==> src/rtl/mem_arbiter.sv <==
// mem_arbiter: shares one physical-memory port between the icache miss path
// and the dcache miss/writeback path. One line transfer at a time; ties
// alternate between the two sides so neither can starve the other.
module mem_arbiter #(
    parameter int ADDR_W = 16,
    parameter int LINE_W = 128
) (
    input  logic              clk,
    input  logic              reset,

    input  logic              i_read,
    input  logic [ADDR_W-1:0] i_address,
    output logic [LINE_W-1:0] i_rdata,
    output logic              i_resp,

    input  logic              d_read,
    input  logic              d_write,
    input  logic [ADDR_W-1:0] d_address,
    input  logic [LINE_W-1:0] d_wdata,
    output logic [LINE_W-1:0] d_rdata,
    output logic              d_resp,

    output logic              pmem_read,
    output logic              pmem_write,
    output logic [ADDR_W-1:0] pmem_address,
    output logic [LINE_W-1:0] pmem_wdata,
    input  logic [LINE_W-1:0] pmem_rdata,
    input  logic              pmem_resp
);

    // Handshake: a requester raises read/write with a stable address (and
    // data) and holds it until its own resp pulses for one cycle; it drops
    // the request on that edge. Memory sees a held strobe until pmem_resp.

    typedef enum logic [1:0] {
        IDLE    = 2'd0,
        SERVE_I = 2'd1,
        SERVE_D = 2'd2
    } state_t;

    state_t            state;
    logic              last_grant;   // 0 = icache served last, 1 = dcache
    logic [ADDR_W-1:0] addr_q;
    logic [LINE_W-1:0] wdata_q;
    logic              rd_q;         // registered pmem read strobe
    logic              wr_q;         // registered pmem write strobe (latched d_write)

    logic d_req;
    logic grant_d;
    logic grant_i;

    // Arbitration decision: a tie goes to the side that was not served last.
    always_comb begin
        d_req   = d_read | d_write;
        grant_d = d_req & (~i_read | ~last_grant);
        grant_i = i_read & ~grant_d;
    end

    // Transfer FSM: grant in IDLE, hold strobes until memory completes.
    always_ff @(posedge clk) begin
        if (reset) begin
            state      <= IDLE;
            last_grant <= 1'b0;
            addr_q     <= '0;
            wdata_q    <= '0;
            rd_q       <= 1'b0;
            wr_q       <= 1'b0;
        end else begin
            case (state)
                IDLE: begin
                    if (grant_d) begin
                        state      <= SERVE_D;
                        last_grant <= 1'b1;
                        addr_q     <= d_address;
                        wdata_q    <= d_wdata;
                        // Write wins when both d_read and d_write are set.
                        wr_q       <= d_write;
                        rd_q       <= ~d_write;
                    end else if (grant_i) begin
                        state      <= SERVE_I;
                        last_grant <= 1'b0;
                        addr_q     <= i_address;
                        rd_q       <= 1'b1;
                        wr_q       <= 1'b0;
                    end
                end
                SERVE_I, SERVE_D: begin
                    if (pmem_resp) begin
                        state <= IDLE;
                        rd_q  <= 1'b0;
                        wr_q  <= 1'b0;
                    end
                end
                default: begin
                    state <= IDLE;
                    rd_q  <= 1'b0;
                    wr_q  <= 1'b0;
                end
            endcase
        end
    end

    // Memory-side outputs come straight from registers; reset forces strobes off
    // in the very cycle it is asserted, including mid-transfer.
    always_comb begin
        pmem_read    = rd_q & ~reset;
        pmem_write   = wr_q & ~reset;
        pmem_address = addr_q;
        pmem_wdata   = wdata_q;
    end

    // Completion is forwarded in the same cycle memory reports it; read data
    // is a pass-through, valid only while the matching resp is high.
    always_comb begin
        i_rdata = pmem_rdata;
        d_rdata = pmem_rdata;
        i_resp  = (state == SERVE_I) & pmem_resp & ~reset;
        d_resp  = (state == SERVE_D) & pmem_resp & ~reset;
    end

endmodule

==> config.mk <==
export PLATFORM = asap7
export DESIGN_NAME = mem_arbiter
export DESIGN_NICKNAME = d
export VERILOG_FILES = /design/src/rtl/mem_arbiter.sv
export SDC_FILE = /design/constraint.sdc
export NUM_CORES = 1
export LEC_CHECK = 0
export ABC_AREA = 0
export BUFFER_PORTS_ARGS = -buffer_cell BUFx2_ASAP7_75t_R
export CORE_AREA = 2 2 21.9 22.1
export CORNER = TC
export DETAILED_ROUTE_END_ITERATION = 8
export DIE_AREA = 0 0 23.9 24.1
export HOLD_SLACK_MARGIN = 2.0
export SYNTH_ARGS = -nofsm -noshare
export SYNTH_HDL_FRONTEND = slang
export SYNTH_SLANG_ARGS = --single-unit
==> constraint.sdc <==
# times in ps, capacitances in fF
create_clock -name clk -period 620 [get_ports clk]
set_input_delay 124 -clock clk [delete_from_list [all_inputs] [get_ports clk]]
set_output_delay 124 -clock clk [all_outputs]
set_load 0.5 [all_outputs]
==> metrics.md, run 1 <==
| Metric | Value |
|---|---|
| CP endpoint kind | `flop` |
| Peak Freq | `2440 MHz` |
| R2R setup slack | `253 ps` |
| Dpl ws | `206 ps` |
| CTS Hold Bufs | `0` |
| Status | `complete, but fails checks` |
| Non-Filler Instances | `1,143` |
| CTS tree | `built` |
| Placed Instances | `1,111` |
| R2R Path Start | `state[1]` |
| Chip Height | `24.1 um` |
| Nets | `1,278` |
| Slew headroom | `-0.415` |
| Layout area overhead | `9.49%` |
| Share of the synthesized area in the top cell type | `0.397` |
| Pwr/cell area | `7900 nW/um2` |
| DR DRC count | `0` |
| Vias in the first global route | `7,073` |
| Hold Path Cell Cnt | `2` |
| Syn avg cell area | `0.115 um2` |
| Worst VDD drop | `1.95 mV` |
| CP startpoint kind | `input pin` |
| Global-route wire length before repair | `4420 um` |
| Syn nets | `1,243` |
| Initial DRC count | `155` |
| R2R Path End | `pmem_wdata[121]` |
| CTS clk-pin slew, worst paths | `18 ps` |
| Commonest cells after routing, fill and taps aside | `BUFx2 (315), DFFHQNx1 (149), INVx1 (148)` |
| Crit path from | `reset` |
| H-tree depth | `4` |
| DRT Pass-1 Iters | `4` |
| Die area | `576 um2` |
| Synth area leader | `DFFHQNx1` |
| Sequential-to-total area share from yosys stat | `0.397` |
| Row count | `73` |
| GR Overflow Total | `0` |
| Top post-synthesis cells by area | `DFFHQNx1 (40%), BUFx2 (19%), OA211x2 (14%)` |
| Top_reg_cell synth | `DFFHQNx1` |
| Core ar. | `391 um2` |
| Worst slew pin tran | `453 ps` |
| Util after Layout | `0.307` |
| WL M4 | `596 um` |
| Number of post-CTS setup repair buffers | `0` |
| M2 Use GR | `0.108` |
| M3 Routed Length | `968 um` |
| CTS Buffer Depth | `2` |
| Filler cell count | `1,762` |
| Clk root buf | `BUFx4` |
| Cts bufs inserted | `17` |
| Hold Crit Start | `d_wdata[87]` |
| Busiest grt layer | `M2` |
| Routed length on M2 | `949 um` |
| M3 Usage GRT | `0.0824` |
| Worst endpoint required time | `691 ps` |
| Final hold violation count | `0` |
| # IOs | `698` |
| # diodes | `0` |
| Share of cells above drive strength 1 | `0.541` |
| Register area | `43.4 um2` |
| Largest net degree at the start of global routing | `146` |
| Part of the cycle the worst path needs | `0.660` |
| Max-slew violations | `86` |
| ANT nets after route | `0` |
| Clock Skew | `6.28 ps` |
| Commonest non-fill, non-tap cell in the layout | `BUFx2` |
| Max_cap viols | `0` |
| Clk Latency, worst-skew pair | `87 ps` |
| Starting Density | `0.280` |
| Placer Congestion | `0.553` |
| Clock sinks | `149` |
| Crit path max fanout | `145` |
| Fin Setup TNS | `0 ps` |
| Final WS setup | `210 ps` |
| DR vias | `7,521` |
| Final setup vio count | `0` |
| Static Leak | `0.102 uW` |
| Synthesized netlist cell count | `949` |
| Min-delay worst type | `in -> reg` |
| Drt via density | `6.58` |
| Mapped Area | `109 um2` |
| M4 Use GR | `0.0614` |
| RSZ-0062 raised after global routing | `no` |
| Worst r2r path cells | `5` |
| Dpl hpwl | `2460 um` |
| Failing checks | `slew limit` |
| Critical path data arrival time | `480 ps` |
| Yosys cell types | `23` |
| Post-CTS sizing | `0` |
| Port Buf Inserts | `313` |
| Post-synth ARST share | `0` |
| Die width | `23.9 um` |
| Worst hold slack | `56.0 ps` |
| Setup CP Type | `in -> reg` |
| Register bit count reported by yosys | `149` |
| Drt total wl | `3140 um` |
| Minimum clock period | `410 ps` |
| Post-DR wirelength/cell | `2.74 um` |
| GRT Util Overall | `0.0628` |
| Area of the multi-input gates | `34.9 um2` |
| Synth warnings | `1` |
| Worst Setup EP | `pmem_wdata[96]` |
-- layer usage --
metal  vias to the layer above  share of wire
M3                         529           0.31
M7                           -         0.0038
M1                        2800              -
M2                        3482           0.30
M5                         232           0.14
M6                          14          0.051
M4                         464           0.19
-- cell families after synthesis --
family | synth area share
and+or+nand+nor | 0.128
buffers and inverters | 0.284
DFF | 0.397
AOI/OAI and AO/OA | 0.191
-- synthesized netlist by cell type, types with 2 or more instances --
| master | n |
|---|---|
| AND2x2 | 16 |
| AOI21x1 | 2 |
| OA211x2 | 128 |
| AND4x1 | 2 |
| BUFx12f | 10 |
| BUFx3 | 14 |
| NOR2x1 | 5 |
| INVx1 | 149 |
| OR3x1 | 3 |
| DFFHQNx1 | 149 |
| BUFx2 | 280 |
| OA21x2 | 36 |
| AO21x1 | 18 |
| NAND2x1 | 128 |
-- flip-flops by register name, summed over array words and instances, names as in the netlist --
name          cells
state             2
wr_q              1
pmem_wdata      128
last_grant        1
pmem_address     16
rd_q              1
-- stage by stage --
step / cell area (um2) / total power, uW
after floorplan: 109 / 588
after global placement: 113 / 625
after detailed placement: 113 / 625
after CTS: 120 / 956
after global routing: 120 / 980
final: 120 / 947
-- worst min path at each step --
stage                           endpoint
after floorplan                     wr_q
after global placement              rd_q
after detailed placement            rd_q
after CTS                       state[1]
after global routing      pmem_wdata[87]
final                     pmem_wdata[87]
-- cell type report --
type,count,area share
timing repair buffer,322,0.199
tap,146,0.0355
sequential,149,0.363
clock buffer,28,0.0517
multi-input combinational,345,0.292
inverter,149,0.0546
clock inverter,4,0.00487
-- critical path: stages --
cell and delay [ps]:
BUFx2 30, INVx3 14, BUFx6f 35, OA211x2 138
-- where the power goes --
part           internal [uW]  leakage [uW]  total, uW  switching [uW]
logic                    128        0.0580        233             105
registers                352        0.0338        381            28.7
clock network            214       0.00985        332             119
(Power assumes the default switching activity.)
==> inputs of run 2 (changes only) <==
--- a/config.mk
+++ b/config.mk
@@ -7,10 +7,10 @@
 export LEC_CHECK = 0
 export ABC_AREA = 0
 export BUFFER_PORTS_ARGS = -buffer_cell BUFx2_ASAP7_75t_R
-export CORE_AREA = 2 2 21.9 22.1
+export CORE_AREA = 2 2 22 22.2
 export CORNER = TC
 export DETAILED_ROUTE_END_ITERATION = 8
-export DIE_AREA = 0 0 23.9 24.1
+export DIE_AREA = 0 0 24 24.2
 export HOLD_SLACK_MARGIN = 2.0
 export SYNTH_ARGS = -nofsm -noshare
 export SYNTH_HDL_FRONTEND = slang
==> constraint.sdc (replaced) <==
# times in ps, capacitances in fF
create_clock -name clk -period 380 [get_ports clk]
set_input_delay 76 -clock clk [delete_from_list [all_inputs] [get_ports clk]]
set_output_delay 76 -clock clk [all_outputs]
set_load 0.5 [all_outputs]
==> metrics.md, run 2 (synthesis gave the netlist of run 1 again) <==
| Metric | Value |
|---|---|
| Status | `completed` |
| Critical path data arrival time | `230 ps (-250 ps)` |
| CP Buf/Inv Count | `2 (-1)` |
| Post-CTS sizing | `0 (unchanged)` |
| Layout area overhead | `10.4%` |
| DR DRC count | `0 (unchanged)` |
| Part of the cycle the worst path needs | `0.805` |
| Dpl hpwl | `2510 um (+2.1%)` |
| Starting Density | `0.275 (-0.00528)` |
| Area of the multi-input gates | `34.9 um2 (unchanged)` |
| Clock sinks | `149 (unchanged)` |
| Peak Freq | `3270 MHz` |
| Placer Congestion | `0.540 (-2.5%)` |
| Min-delay worst type | `in -> reg` |
| Fin area | `121 um2 (+0.79%)` |
| # diodes | `0 (unchanged)` |
| Worst slew pin tran | `136 ps (-317 ps)` |
| Largest net degree at the start of global routing | `60 (-59%)` |
| RSZ-0062 raised after global routing | `no` |
| DP Area | `113 um2 (+0.41%)` |
| Tot Pwr | `1490 uW (+58%)` |
| Clk Latency, worst-skew pair | `89 ps (+2 ps)` |
| Fin Setup TNS | `0 ps (unchanged)` |
| Crit path max fanout | `4 (-97%)` |
| Minimum clock period | `306 ps` |
| CTS clk-pin slew, worst paths | `16 ps (about the same)` |
| CTS Buffer Depth | `2 (unchanged)` |
| DR vias | `7,549 (+0.37%)` |
| Clk root buf | `BUFx4` |
| Static Leak | `0.102 uW (about the same)` |
| Setup CP Type | `reg -> out` |
| Initial DRC count | `127 (-18%)` |
| Global-route wire length before repair | `4460 um (+1.0%)` |
| Core ar. | `398 um2 (+1.9%)` |
| Nets | `1,292 (+1.1%)` |
| Die width | `24 um (+0.42%)` |
| Clock Skew | `4.34 ps (-1.93 ps)` |
| DRT Pass-1 Iters | `4 (unchanged)` |
| Final hold violation count | `0 (unchanged)` |
| Drt via density | `6.51 (-1.0%)` |
| Share of cells above drive strength 1 | `0.547 (+0.00636)` |
| Final setup vio count | `0 (unchanged)` |
| Family with the most delay on the worst path | `flip-flops` |
| Slew headroom | `0.576 (+0.991)` |
| CP endpoint kind | `output port` |
| CTS tree | `built` |
| Worst endpoint required time | `304 ps (-387 ps)` |
| Commonest cells after routing, fill and taps aside | `BUFx2 (325), DFFHQNx1 (149), INVx1 (148)` |
| Worst VDD drop | `3.95 mV (+100%)` |
| GRT Util Overall | `0.0640 (+0.00123)` |
| ANT nets after route | `0 (unchanged)` |
| Max reg flops | `128 (unchanged)` |
| Cts bufs inserted | `17 (unchanged)` |
| H-tree depth | `4 (unchanged)` |
| Filler cell count | `1,794 (+1.8%)` |
| Number of post-CTS setup repair buffers | `0 (unchanged)` |
| Row count | `74 (+1.4%)` |
| GR Overflow Total | `0 (unchanged)` |
| Port Buf Inserts | `313 (unchanged)` |
| Commonest non-fill, non-tap cell in the layout | `BUFx2` |
| Die area | `581 um2 (+0.84%)` |
| Register area | `43.4 um2 (unchanged)` |
| Pwr/cell area | `12,400 nW/um2 (+57%)` |
| Max stage delay cell, worst path | `DFFHQNx1` |
| CP startpoint kind | `flop` |
| Vias in the first global route | `7,055 (-0.25%)` |
| Max_cap viols | `0 (unchanged)` |
| Drt total wl | `3190 um (+1.6%)` |
| Post-DR wirelength/cell | `2.75 um (+0.16%)` |
| R2R setup slack | `101 ps (-152 ps)` |
| Max-slew violations | `0 (-100%)` |
| Chip Height | `24.2 um (+0.41%)` |
| Max stage delay on crit path | `68 ps (-70 ps)` |
| # IOs | `698 (unchanged)` |
| CP cell instances | `INVx1, AND4x1, BUFx2` |
==> run 2: routing by layer <==
metal	wire, um	global-route usage
M7	6	0.000868
M5	448	0.0489
M3	942	0.0794
M6	162	0.0313
M2	1020	0.113
M4	604	0.0677
==> run 2: where the power goes <==
group          switching (uW)  leakage, uW  total (uW)  internal (uW)
combinational             173       0.0594         384            211
sequential               46.8       0.0338         622            575
clock                     205      0.00845         489            283
total                     425        0.102        1490           1070
==> run 2: layout make-up <==
type	count	area share
repair buffers	336	0.208
flip-flops and latches	149	0.360
clock inverters	10	0.0127
inverters	149	0.0542
clock buffers	22	0.0402
multi-input cells	345	0.289
well taps	148	0.0357
==> run 2: stage by stage <==
| stage | setup slack, ps | std cells | util | hold WS (ps) |
|---|---|---|---|---|
| after floorplan | 90.3 | 949 | - | 69.5 |
| after global placement | 80.0 | 1115 | 0.285 | 70.4 |
| after CTS | 64.6 | 1147 | 0.301 | 4.64 |
| after detailed placement | 77.6 | 1115 | 0.285 | 70.6 |
| after global routing | 58.0 | 1159 | 0.303 | 1.76 |
| final | 74.0 | 1159 | 0.303 | 13.6 |
==> run 2: worst paths after layout <==
| check | endpoint | start | cells past startpoint |
|---|---|---|---|
| worst max-delay path | i_resp | state[0] | 3 |
| worst min-delay path | state[1] | reset | 2 |
| worst max register to register | pmem_wdata[33] | state[1] | 5 |
| worst min register to register | wr_q | wr_q | 2 |
==> run 2: what timing repair did <==
item / 4_1_cts / 5_1_grt
hold buffers: 0 / 12
hold endpoints to repair: 0 / 12
endpoints found under the setup margin: 0 / 0
==> run 2: worst reg2reg max path: stages (launching register included) <==
cell      delay (ps)
DFFHQNx1          67
NAND2x2           28
AO211x2           40
BUFx3             72
NAND2x1           28
OA211x2           40
